<file path="src/rtl/id_ex_ctrl_pipe_pkg.sv">
// ---------------------------------------------------------------------------
// id_ex_ctrl_pipe_pkg
// Shared definitions for the 16-bit, 8-register 5-stage core control path:
// opcode constants, the NOP encoding, the ID/EX control FSM state type, and
// the operand-usage helpers. The decoder and the forwarding detector also use
// these helpers.
// ---------------------------------------------------------------------------
package id_ex_ctrl_pipe_pkg;

  localparam int PIPE_IW = 16;  // instruction width
  localparam int PIPE_RW = 3;   // register-index width (8 GPRs)

  // Canonical no-op. Bubbles and reset fill the ID/EX instruction copy with it.
  localparam logic [15:0] NOP_INSTR = 16'h0800;

  // Opcodes (instr[15:11]) that matter for operand-usage decisions
  localparam logic [4:0] OP_HALT = 5'b00000;
  localparam logic [4:0] OP_NOP  = 5'b00001;
  localparam logic [4:0] OP_SIIC = 5'b00010;
  localparam logic [4:0] OP_RTI  = 5'b00011;
  localparam logic [4:0] OP_J    = 5'b00100;
  localparam logic [4:0] OP_JAL  = 5'b00110;
  localparam logic [4:0] OP_ST   = 5'b10000;
  localparam logic [4:0] OP_LD   = 5'b10001;
  localparam logic [4:0] OP_STU  = 5'b10011;
  localparam logic [4:0] OP_LBI  = 5'b11000;
  localparam logic [4:0] OP_BTR  = 5'b11001;

  typedef enum logic [1:0] {
    RUN    = 2'd0,
    BUBBLE = 2'd1,
    HALTED = 2'd2
  } pipe_state_t;

  // Instruction reads its Rs field (instr[10:8]).
  function automatic logic rs_used(input logic [4:0] op);
    case (op)
      OP_HALT, OP_NOP, OP_SIIC, OP_RTI, OP_J, OP_JAL, OP_LBI: rs_used = 1'b0;
      default:                                               rs_used = 1'b1;
    endcase
  endfunction

  // Instruction reads its Rt field (instr[7:5]): R-format ALU ops plus stores.
  function automatic logic rt_used(input logic [4:0] op);
    rt_used = ((op[4:3] == 2'b11) && (op != OP_LBI) && (op != OP_BTR)) ||
              (op == OP_ST) || (op == OP_STU);
  endfunction

endpackage

</file>
<file path="src/rtl/id_ex_ctrl_pipe_pipe_ctrl_reg.sv">
// ---------------------------------------------------------------------------
// pipe_ctrl_reg
// Generic pipeline control register with enable and synchronous bubble-clear.
//  clk  in  1   clock
//  rst  in  1   asynchronous, active-low reset (loads RST_VAL)
//  en   in  1   register updates only when set (pipeline freeze when clear)
//  clr  in  1   with en, load CLR_VAL instead of d (inject a bubble)
//  d    in  W   next-stage value
//  q    out W   registered value
// ---------------------------------------------------------------------------
module pipe_ctrl_reg #(
  parameter int           W       = 8,
  parameter logic [W-1:0] RST_VAL = '0,
  parameter logic [W-1:0] CLR_VAL = '0
) (
  input  logic         clk,
  input  logic         rst,
  input  logic         en,
  input  logic         clr,
  input  logic [W-1:0] d,
  output logic [W-1:0] q
);

  always_ff @(posedge clk or negedge rst) begin
    if (!rst) begin
      q <= RST_VAL;
    end else if (en) begin
      q <= clr ? CLR_VAL : d;
    end
  end

endmodule

</file>
<file path="src/rtl/id_ex_ctrl_pipe.sv">
// ---------------------------------------------------------------------------
// id_ex_ctrl_pipe
// Control-side ID/EX and EX/MEM pipeline registers with load-use hazard
// detection, branch squash and HALT freeze.
//  clk            in   1   core clock
//  rst            in   1   asynchronous, active-low reset
//  instr_id       in   IW  instruction in ID
//  valid_id       in   1   instr_id is real (0 = bubble)
//  reg_wrt_dec    in   1   ID instruction writes a register
//  mem_read_dec   in   1   ID instruction is a load
//  mem_wrt_dec    in   1   ID instruction is a store
//  target_dec     in   RW  ID destination register
//  halt_dec       in   1   ID instruction is HALT
//  flush          in   1   taken branch in EX; squash the ID instruction
//  Reg_wrt_reg_ID out  1   EX-stage writes a register
//  target_reg_ID  out  RW  EX-stage destination
//  Mem_read_ID    out  1   EX-stage is a load
//  Mem_wrt_reg_ID out  1   EX-stage is a store
//  instr_ex       out  IW  EX-stage instruction copy
//  Reg_wrt_reg_EX out  1   MEM-stage writes a register
//  target_reg_EX  out  RW  MEM-stage destination
//  Mem_read_EX    out  1   MEM-stage is a load
//  stall          out  1   hold PC and IF/ID this cycle
//  halted         out  1   HALT reached MEM; pipeline frozen
// ---------------------------------------------------------------------------
module id_ex_ctrl_pipe
  import id_ex_ctrl_pipe_pkg::*;
#(
  parameter int IW = PIPE_IW,
  parameter int RW = PIPE_RW
) (
  input  logic          clk,
  input  logic          rst,
  input  logic [IW-1:0] instr_id,
  input  logic          valid_id,
  input  logic          reg_wrt_dec,
  input  logic          mem_read_dec,
  input  logic          mem_wrt_dec,
  input  logic [RW-1:0] target_dec,
  input  logic          halt_dec,
  input  logic          flush,
  output logic          Reg_wrt_reg_ID,
  output logic [RW-1:0] target_reg_ID,
  output logic          Mem_read_ID,
  output logic          Mem_wrt_reg_ID,
  output logic [IW-1:0] instr_ex,
  output logic          Reg_wrt_reg_EX,
  output logic [RW-1:0] target_reg_EX,
  output logic          Mem_read_EX,
  output logic          stall,
  output logic          halted
);

  // ID/EX entry: {halt, reg_wrt, mem_read, mem_wrt, target, instr}
  localparam int IDEX_W  = 4 + RW + IW;
  // EX/MEM entry: {reg_wrt, mem_read, target}
  localparam int EXMEM_W = 2 + RW;

  localparam logic [IDEX_W-1:0]  IDEX_EMPTY  = {4'b0000, {RW{1'b0}}, IW'(NOP_INSTR)};
  localparam logic [EXMEM_W-1:0] EXMEM_EMPTY = '0;

  pipe_state_t state, state_next;

  logic [4:0]         op;
  logic               rs_hit;
  logic               rt_hit;
  logic               load_use;
  logic               load_stall;
  logic               advance;
  logic               idex_clr;
  logic               idex_halt;
  logic [IDEX_W-1:0]  idex_d;
  logic [IDEX_W-1:0]  idex_q;
  logic [EXMEM_W-1:0] exmem_d;
  logic [EXMEM_W-1:0] exmem_q;

  // ---------------------------------------------------------------------
  // Load-use detection against the load currently sitting in EX
  // ---------------------------------------------------------------------
  assign op     = instr_id[IW-1 -: 5];
  assign rs_hit = rs_used(op) && (instr_id[10:8] == target_reg_ID);
  assign rt_hit = rt_used(op) && (instr_id[7:5]  == target_reg_ID);

  assign load_use = valid_id && Mem_read_ID && Reg_wrt_reg_ID && (rs_hit || rt_hit);

  // A taken branch kills the dependent instruction anyway, so flush cancels the
  // stall. In BUBBLE the load has already moved to MEM where forwarding covers it.
  assign load_stall = load_use && !flush && (state == RUN);

  assign advance  = (state != HALTED);
  assign idex_clr = flush || load_stall || !valid_id;

  assign stall  = load_stall || (state == HALTED);
  assign halted = (state == HALTED);

  // ---------------------------------------------------------------------
  // Pipeline registers
  // ---------------------------------------------------------------------
  assign idex_d = {halt_dec, reg_wrt_dec, mem_read_dec, mem_wrt_dec, target_dec, instr_id};

  pipe_ctrl_reg #(
    .W       (IDEX_W),
    .RST_VAL (IDEX_EMPTY),
    .CLR_VAL (IDEX_EMPTY)
  ) u_id_ex (
    .clk (clk),
    .rst (rst),
    .en  (advance),
    .clr (idex_clr),
    .d   (idex_d),
    .q   (idex_q)
  );

  assign {idex_halt, Reg_wrt_reg_ID, Mem_read_ID, Mem_wrt_reg_ID, target_reg_ID, instr_ex} = idex_q;

  // EX/MEM keeps moving during a load-use stall so the load drains into MEM
  // while the bubble occupies EX.
  assign exmem_d = {Reg_wrt_reg_ID, Mem_read_ID, target_reg_ID};

  pipe_ctrl_reg #(
    .W       (EXMEM_W),
    .RST_VAL (EXMEM_EMPTY),
    .CLR_VAL (EXMEM_EMPTY)
  ) u_ex_mem (
    .clk (clk),
    .rst (rst),
    .en  (advance),
    .clr (1'b0),
    .d   (exmem_d),
    .q   (exmem_q)
  );

  assign {Reg_wrt_reg_EX, Mem_read_EX, target_reg_EX} = exmem_q;

  // ---------------------------------------------------------------------
  // Control FSM
  // ---------------------------------------------------------------------
  always_ff @(posedge clk or negedge rst) begin
    if (!rst) begin
      state <= RUN;
    end else begin
      state <= state_next;
    end
  end

  // A HALT in ID/EX moves into EX/MEM on this edge; freeze from then on.
  always_comb begin
    state_next = state;
    case (state)
      RUN: begin
        if (idex_halt) begin
          state_next = HALTED;
        end else if (load_stall) begin
          state_next = BUBBLE;
        end
      end
      BUBBLE: begin
        if (idex_halt) begin
          state_next = HALTED;
        end else begin
          state_next = RUN;
        end
      end
      HALTED:  state_next = HALTED;
      default: state_next = RUN;
    endcase
  end

endmodule

</file>
<file path="config.mk">
export PLATFORM = ihp-sg13g2
export DESIGN_NAME = id_ex_ctrl_pipe
export DESIGN_NICKNAME = d
export VERILOG_FILES = /design/src/rtl/id_ex_ctrl_pipe_pkg.sv /design/src/rtl/id_ex_ctrl_pipe_pipe_ctrl_reg.sv /design/src/rtl/id_ex_ctrl_pipe.sv
export SDC_FILE = /design/constraint.sdc
export NUM_CORES = 1
export LEC_CHECK = 0
export BUFFER_PORTS_ARGS = -buffer_cell sg13g2_buf_2
export CELL_PAD_IN_SITES_DETAIL_PLACEMENT = 1
export CELL_PAD_IN_SITES_GLOBAL_PLACEMENT = 1
export CORE_UTILIZATION = 43
export CTS_CLUSTER_DIAMETER = 50
export DETAILED_ROUTE_END_ITERATION = 10
export PLACE_DENSITY = 0.89
export SLEW_MARGIN = 20
export SYNTH_ARGS = -nofsm -noshare
export SYNTH_HDL_FRONTEND = slang
export SYNTH_SLANG_ARGS = --single-unit
</file>
<file path="constraint.sdc">
create_clock -name clk -period 3.7 [get_ports clk]
set_clock_uncertainty 0.15 [all_clocks]
set_input_delay 0.185 -clock clk [delete_from_list [all_inputs] [get_ports clk]]
set_output_delay 0.185 -clock clk [all_outputs]
set_load 0.05 [all_outputs]
</file>
<file path="ihp-sg13g2_excerpts/config.mk">
# From ihp-sg13g2/config.mk (excerpt)
# The design's config.mk overrides what is set with ?=.
export DONT_USE_CELLS += \
sg13g2_lgcp_1 \
sg13g2_sighold \
sg13g2_slgcp_1 \
sg13g2_dfrbp_2
export CORE_MARGIN ?= 17.5
export PLACE_DENSITY ?= 0.65
export MIN_ROUTING_LAYER    ?= Metal2
export MAX_ROUTING_LAYER    ?= Metal5
</file>
<file path="ihp-sg13g2_excerpts/tech.lef">
# From ihp-sg13g2/lef/sg13g2_tech.lef (excerpt)
LAYER Metal2
  TYPE ROUTING ;
  DIRECTION VERTICAL ;
  PITCH 0.48 ;
  WIDTH 0.20 ;
END Metal2
LAYER Metal3
  TYPE ROUTING ;
  DIRECTION HORIZONTAL ;
  PITCH 0.42 ;
  WIDTH 0.20 ;
END Metal3
LAYER Metal4
  TYPE ROUTING ;
  DIRECTION VERTICAL ;
  PITCH 0.48 ;
  WIDTH 0.20 ;
END Metal4
LAYER Metal5
  TYPE ROUTING ;
  DIRECTION HORIZONTAL ;
  PITCH 0.42 ;
  WIDTH 0.20 ;
END Metal5
# From ihp-sg13g2/lef/sg13g2_stdcell.lef (excerpt)
SITE CoreSite
  CLASS CORE ;
  SIZE 0.48 BY 3.78 ;
END CoreSite
</file>
<file path="ihp-sg13g2_excerpts/setRC.tcl">
# From ihp-sg13g2/setRC.tcl (excerpt)
# Resistance in kohm and capacitance in pF, per um of wire. Final timing uses extracted values instead.
set_layer_rc -layer Metal2 -resistance 2.53519E-03 -capacitance 1.69121E-04
set_layer_rc -layer Metal3 -resistance 1.54329E-03 -capacitance 1.82832E-04
set_layer_rc -layer Metal4 -resistance 6.31424E-04 -capacitance 1.66454E-04
set_layer_rc -layer Metal5 -resistance 6.84051E-04 -capacitance 8.57431E-05
set_wire_rc -signal -resistance 2.07259E-03 -capacitance 1.73072E-04
set_wire_rc -clock -resistance 2.48603E-03 -capacitance 1.44812E-04
</file>
<file path="ihp-sg13g2_excerpts/cells.lib">
/* Excerpt of the cell library that the flow read, with its values unchanged. Cells: for some kinds
   of gate, the type with the most instances after synthesis. Some cells of the worst setup path
   after synthesis are included. Delay tables are given for some arcs of that path, cut to the rows
   and columns near its slews and loads. Other cells, attributes and tables are omitted. */
/* ihp-sg13g2/lib/sg13g2_stdcell_typ_1p20V_25C.lib */
library (sg13g2_stdcell_typ_1p20V_25C) {
  delay_model : table_lookup;
  capacitive_load_unit (1,pf);
  leakage_power_unit : "1pW";
  time_unit : "1ns";
  voltage_unit : "1V";
  nom_temperature : 25;
  nom_voltage : 1.2;
  operating_conditions (sg13g2_stdcell_typ_1p20V_25C) {
    process : 1;
    temperature : 25;
    voltage : 1.2;
  }
  lu_table_template (TIMING_DELAY_7x7ds1) {
    variable_1 : input_net_transition;
    variable_2 : total_output_net_capacitance;
  }
  cell (sg13g2_a21o_1) {
    area : 12.7008;
    cell_leakage_power : 158.296;
    pin (X) {
      direction : "output";
      function : "((A1*A2)+B1)";
    }
    pin (A1) {
      direction : "input";
      capacitance : 0.00271758;
    }
    pin (A2) {
      direction : "input";
      capacitance : 0.00280734;
    }
    pin (B1) {
      direction : "input";
      capacitance : 0.00263163;
    }
  }
  cell (sg13g2_and2_1) {
    area : 9.072;
    cell_leakage_power : 137.61;
    pin (X) {
      direction : "output";
      function : "(A*B)";
    }
    pin (A) {
      direction : "input";
      capacitance : 0.00254256;
    }
    pin (B) {
      direction : "input";
      capacitance : 0.00253612;
    }
  }
  cell (sg13g2_dfrbpq_1) {
    area : 48.9888;
    cell_leakage_power : 510.516;
    pin (Q) {
      direction : "output";
      function : "IQ";
      timing () {
        related_pin : "CLK";
        timing_sense : non_unate;
        timing_type : rising_edge;
        cell_rise (TIMING_DELAY_7x7ds1) {
          index_1 ("0.0186, 0.0966");
          index_2 ("0.039, 0.0648");
          values ( \
            "0.264872, 0.336742", \
            "0.303134, 0.374646" \
          );
        }
      }
    }
    pin (CLK) {
      direction : "input";
      capacitance : 0.00276968;
    }
    pin (D) {
      direction : "input";
      capacitance : 0.00141962;
    }
    pin (RESET_B) {
      direction : "input";
      capacitance : 0.00508666;
    }
    ff (IQ,IQN) {
      clear : "RESET_B'";
      clocked_on : "CLK";
      next_state : "D";
    }
  }
  cell (sg13g2_nand3_1) {
    area : 9.072;
    pin (Y) {
      direction : "output";
      function : "!(A*B*C)";
      timing () {
        related_pin : "B";
        timing_sense : negative_unate;
        timing_type : combinational;
        cell_fall (TIMING_DELAY_7x7ds1) {
          index_1 ("0.0966, 0.174, 0.3294");
          index_2 ("0.001, 0.0234");
          values ( \
            "0.0793009, 0.223065", \
            "0.0964369, 0.254611", \
            "0.119542, 0.308527" \
          );
        }
      }
    }
    pin (A) {
      direction : "input";
      capacitance : 0.00287977;
    }
    pin (B) {
      direction : "input";
      capacitance : 0.00300949;
    }
    pin (C) {
      direction : "input";
      capacitance : 0.00297917;
    }
  }
  cell (sg13g2_nor4_2) {
    area : 21.7728;
    pin (Y) {
      direction : "output";
      function : "!(A+B+C+D)";
      timing () {
        related_pin : "A";
        timing_sense : negative_unate;
        timing_type : combinational;
        cell_rise (TIMING_DELAY_7x7ds1) {
          index_1 ("0.0186, 0.0966, 0.174");
          index_2 ("0.001, 0.0468, 0.078");
          values ( \
            "0.111204, 0.386114, 0.570494", \
            "0.13666, 0.41212, 0.597162", \
            "0.153314, 0.431654, 0.616906" \
          );
        }
      }
    }
    pin (A) {
      direction : "input";
      capacitance : 0.00575888;
    }
    pin (B) {
      direction : "input";
      capacitance : 0.00571716;
    }
    pin (C) {
      direction : "input";
      capacitance : 0.00567206;
    }
    pin (D) {
      direction : "input";
      capacitance : 0.00553397;
    }
  }
  cell (sg13g2_o21ai_1) {
    area : 9.072;
    pin (Y) {
      direction : "output";
      function : "!((A1+A2)*B1)";
      timing () {
        related_pin : "A1";
        timing_sense : negative_unate;
        timing_type : combinational;
        cell_rise (TIMING_DELAY_7x7ds1) {
          index_1 ("0.0186, 0.0966");
          index_2 ("0.039, 0.0648, 0.108");
          values ( \
            "0.330984, 0.508018, 0.804765", \
            "0.363672, 0.540956, 0.837477" \
          );
        }
      }
    }
    pin (A1) {
      direction : "input";
      capacitance : 0.00337155;
    }
    pin (A2) {
      direction : "input";
      capacitance : 0.0033406;
    }
    pin (B1) {
      direction : "input";
      capacitance : 0.00320963;
    }
  }
}
</file>
Use of the excerpt's cells after synthesis
{"cell_type": "dfrbpq_1", "count": 30, "area_um2": 1469.7}
{"cell_type": "a21o_1", "count": 24, "area_um2": 304.8}
{"cell_type": "and2_1", "count": 21, "area_um2": 190.5}
{"cell_type": "nor4_2", "count": 2, "area_um2": 43.5}
{"cell_type": "o21ai_1", "count": 2, "area_um2": 18.1}
{"cell_type": "nand3_1", "count": 1, "area_um2": 9.1}
{"cell_type": "types not in the excerpt (18)", "count": 57, "area_um2": 600.5}
{"cell_type": "all cells", "count": 137, "area_um2": 2636.3}

Slew, load and delay along the worst setup path after synthesis
OpenSTA, ideal clock, no wires.
{"block": "synth_launch", "path_kind": "register to output", "launch_clk_at_ns": 0.0000}
{"cell_type": "dfrbpq_1", "arc": "CLK to Q", "edge_in_out": "rise to rise", "input_transition_ns": 0.0000, "fanout": 4, "load_pF": 0.0585, "arc_delay_ns": 0.3101, "t_out_ns": 0.3101}
{"cell_type": "nand3_1", "arc": "B to Y", "edge_in_out": "rise to fall", "input_transition_ns": 0.2437, "fanout": 2, "load_pF": 0.0089, "arc_delay_ns": 0.1673, "t_out_ns": 0.4774}
{"cell_type": "nor4_2", "arc": "A to Y", "edge_in_out": "fall to rise", "input_transition_ns": 0.1308, "fanout": 2, "load_pF": 0.0061, "arc_delay_ns": 0.1748, "t_out_ns": 0.6522}
{"cell_type": "a22oi_1", "arc": "B1 to Y", "edge_in_out": "rise to fall", "input_transition_ns": 0.1168, "fanout": 2, "load_pF": 0.0063, "arc_delay_ns": 0.0950, "t_out_ns": 0.7471}
{"cell_type": "o21ai_1", "arc": "A1 to Y", "edge_in_out": "fall to rise", "input_transition_ns": 0.0828, "fanout": 1, "load_pF": 0.0500, "arc_delay_ns": 0.4335, "t_out_ns": 1.1806}
{"block": "synth_path_end", "arrival_ns": 1.1806, "required_ns": 3.3650, "setup_slack_ns": 2.1844}

==> impl_metrics.ini <==
[pwr]
clockPowerShare = 0.120
power.switching_mw = 0.480
swShare = 0.344
comb_power_share = 0.389
internal_power_mw = 0.916
ir_drop_uv = 2040
p_per_area_mw_per_mm2 = 414
p_leak_nw = 161
pwr-share-seq = 0.491
p_total_mw = 1.40

[floorplanning]
taps = 0
die-area_mm2 = 0.0128
start_util = 0.448
die_w_um = 113
coreArea_mm2 = 0.00588
die-height_um = 113
num_rows = 20
ios = 56

[worst_hold_path]
holdCritPathClass = input pin to flip-flop
hold_path_depth = 2

[synth]
yosys_warnings = 1
synthCells = 137
ys_types = 24
synth.ff_latch_count = 30
syn_area_mm2 = 0.00264
avgSynthCellArea_um2 = 19.2
synthesis.nets = 164
ys_seq_area_frac = 0.557

[routing]
routed_wl_um = 5710
vias = 1111
avgRoutedWirePerCell_um = 27.8
detailroute.wirelength.metal3_um = 2480
metal2_length_um = 3110
drtPass1Iterations = 4
via_per_inst = 5.42
drtIter0Drc = 50
metal4_length_um = 117
drtAntennaViolNets = 0
drc = 0

[timing]
slew_headroom = 0.908
drv_slew = 0
hold_viol = 0
tightest_slew_ns = 0.230
period_share = 0.444
period_minus_slack_ns = 1.64
rsz0062_at_grt = false
fin_setup_tns_ns = 0
setup_viol = 0
max_freq_mhz = 609
drv_fanout = 0

[setup_path]
critPathLaunchType = input pin
rr_endpoint = u_id_ex.q[19]$_DFFE_PN0P_
crit_type = input pin to primary output
crit_start = instr_id[8]
cp.required_ns = 3.37
end_kind = primary output
arrival_ns = 1.31
setup.worst_path.end = stall
worstReg2RegStart = state[1]$_DFFE_PN0P_
cp_max_fo = 2
reg2regPathDepth = 7
rrSetupSlack_ns = 2.23

[clock_tree]
clk_pin_slew_ns = 0.03
tritoncts = done
numClockSinks = 30
ctsResizeCount = 0
post_cts.repair.setup_buffers = 0
clk_path_buf_depth = 2
numCtsBuffers = 9
h-tree-depth = 3
clock_latency_ns = 0.22
cts_root_buf = buf_4

[final_layout]
final_nets = 232
diodes = 0
final_core_util = 0.574
layout-drive-gt1-share = 0.341
syn_to_final_growth_pct = 27.9

[run]
cap_violations = 0

[global_route]
antenna_found_initial = 0
grt.total_usage = 0.0666
grt_pass1_wl_um = 8680
grt_max_degree = 9
grt_pass1_vias = 1236
grt_overflow = 0

[placed_design]
hpwl_um = 4420
gp_congestion = 0.542
portBuffers = 55

[outcome]
status = finished, final reports clean
-- power by group through the flow --
stage                     clock network (mW)  registers (mW)  logic [mW]
after floorplan                            0           0.724       0.376
after global placement                     0           0.686       0.528
after detailed placement                   0           0.689       0.540
after CTS                              0.171           0.688       0.550
after global routing                   0.185           0.700       0.580
final                                  0.168           0.685       0.543
-- stage by stage --
step / worst slack (ns) / hold slack [ns] / cell area, um^2 / std cells
after CTS: 2.10 / 0.000364 / 3340 / 203
after global routing: 1.99 / 0.00250 / 3370 / 205
after detailed placement: 2.14 / 0.109 / 2990 / 179
after global placement: 2.21 / 0.0936 / 2990 / 179
after floorplan: 2.18 / 0.0844 / 2640 / 137
final: 2.06 / 0.0110 / 3370 / 205
-- synth_stat cells --
library cell | count | area share
dlygate4sd1_1 | 1 | 0.0055
nor4_2 | 2 | 0.017
nor2_1 | 4 | 0.011
buf_8 | 2 | 0.018
mux2_1 | 5 | 0.034
nand2b_1 | 2 | 0.0069
a21o_1 | 24 | 0.12
nand2b_2 | 1 | 0.0055
nor2_2 | 1 | 0.0041
buf_4 | 2 | 0.011
o21ai_1 | 2 | 0.0069
nand3_1 | 1 | 0.0034
nand2_1 | 2 | 0.0055
inv_1 | 3 | 0.0062
dfrbpq_1 | 30 | 0.56
xor2_1 | 5 | 0.028
a21oi_1 | 1 | 0.0034
xnor2_1 | 1 | 0.0055
nor3_1 | 3 | 0.010
buf_1 | 19 | 0.052
inv_2 | 2 | 0.0055
a221oi_1 | 2 | 0.011
a22oi_1 | 1 | 0.0041
and2_1 | 21 | 0.072
-- worst min path at each step --
| stage | startpoint | slack (ns) | endpoint |
|---|---|---|---|
| 2_1_floorplan | u_id_ex.q[22]$_DFFE_PN0P_ | 0.08 | state[0]$_DFFE_PN0P_ |
| 3_3_place_gp | u_id_ex.q[22]$_DFFE_PN0P_ | 0.09 | state[0]$_DFFE_PN0P_ |
| 3_5_place_dp | u_id_ex.q[22]$_DFFE_PN0P_ | 0.11 | state[0]$_DFFE_PN0P_ |
| 4_1_cts | reg_wrt_dec | 0.0004 | u_id_ex.q[21]$_DFFE_PN0P_ |
| 5_1_grt | instr_id[5] | 0.002 | u_id_ex.q[5]$_DFFE_PN0P_ |
| 6_report | instr_id[5] | 0.01 | u_id_ex.q[5]$_DFFE_PN0P_ |
-- layout make-up --
| type | count | area (um^2) |
|---|---|---|
| Fill cell | 378 | 2510 |
| Clock buffer | 9 | 131 |
| Multi-Input combinational cell | 78 | 907 |
| Clock inverter | 2 | 10.9 |
| Sequential cell | 30 | 1470 |
| Timing Repair Buffer | 81 | 824 |
| Inverter | 5 | 30.8 |
-- timing repair --
item	CTS	global route
endpoints found under the setup margin	0	0
hold endpoints to repair	13	2
hold buffers	13	2
-- critical path, cell delays in order --
cell and delay [ns]:
dlygate4sd3_1 0.36, buf_2 0.08, xor2_1 0.10, a221oi_1 0.13
a22oi_1 0.15, o21ai_1 0.13, buf_2 0.17
-- logic make-up (layout without fill, tap and decap cells) --
family          Yosys count  in the layout  share of synthesized area
simple gates             37             37                      0.136
compound gates           30             30                      0.141
flops                    30             30                      0.557
buf+inv                  29             97                     0.0984
xor+xnor                  6              6                     0.0330
mux                       5              5                     0.0344
-- cells in the final DEF (no fill, tap or decap) --
cell type / instances
nor2_1: 4
nand2b_2: 1
inv_1: 5
nand2b_1: 2
nor3_1: 3
xnor2_1: 1
buf_2: 55
nor4_2: 2
and2_1: 21
a22oi_1: 1
dlygate4sd3_1: 15
xor2_1: 5
inv_2: 2
buf_4: 9
o21ai_1: 2
a21o_1: 24
mux2_1: 5
a221oi_1: 2
buf_1: 11
nand2_1: 2
nor2_2: 1
a21oi_1: 1
nand3_1: 1
dfrbpq_1: 30
-- state kept, by name, summed over array words and instances, names as in the netlist --
| register | flops |
|---|---|
| u_id_ex.q | 23 |
| u_ex_mem.q | 5 |
| state | 2 |
-- metal layers --
metal	part of all wire	vias to the layer above	track usage
Metal1	-	604	-
Metal2	0.55	491	0.177
Metal3	0.43	16	0.0992
Metal4	0.021	0	0
Metal5	0	-	0
Power figures use the tool's default switching activity.
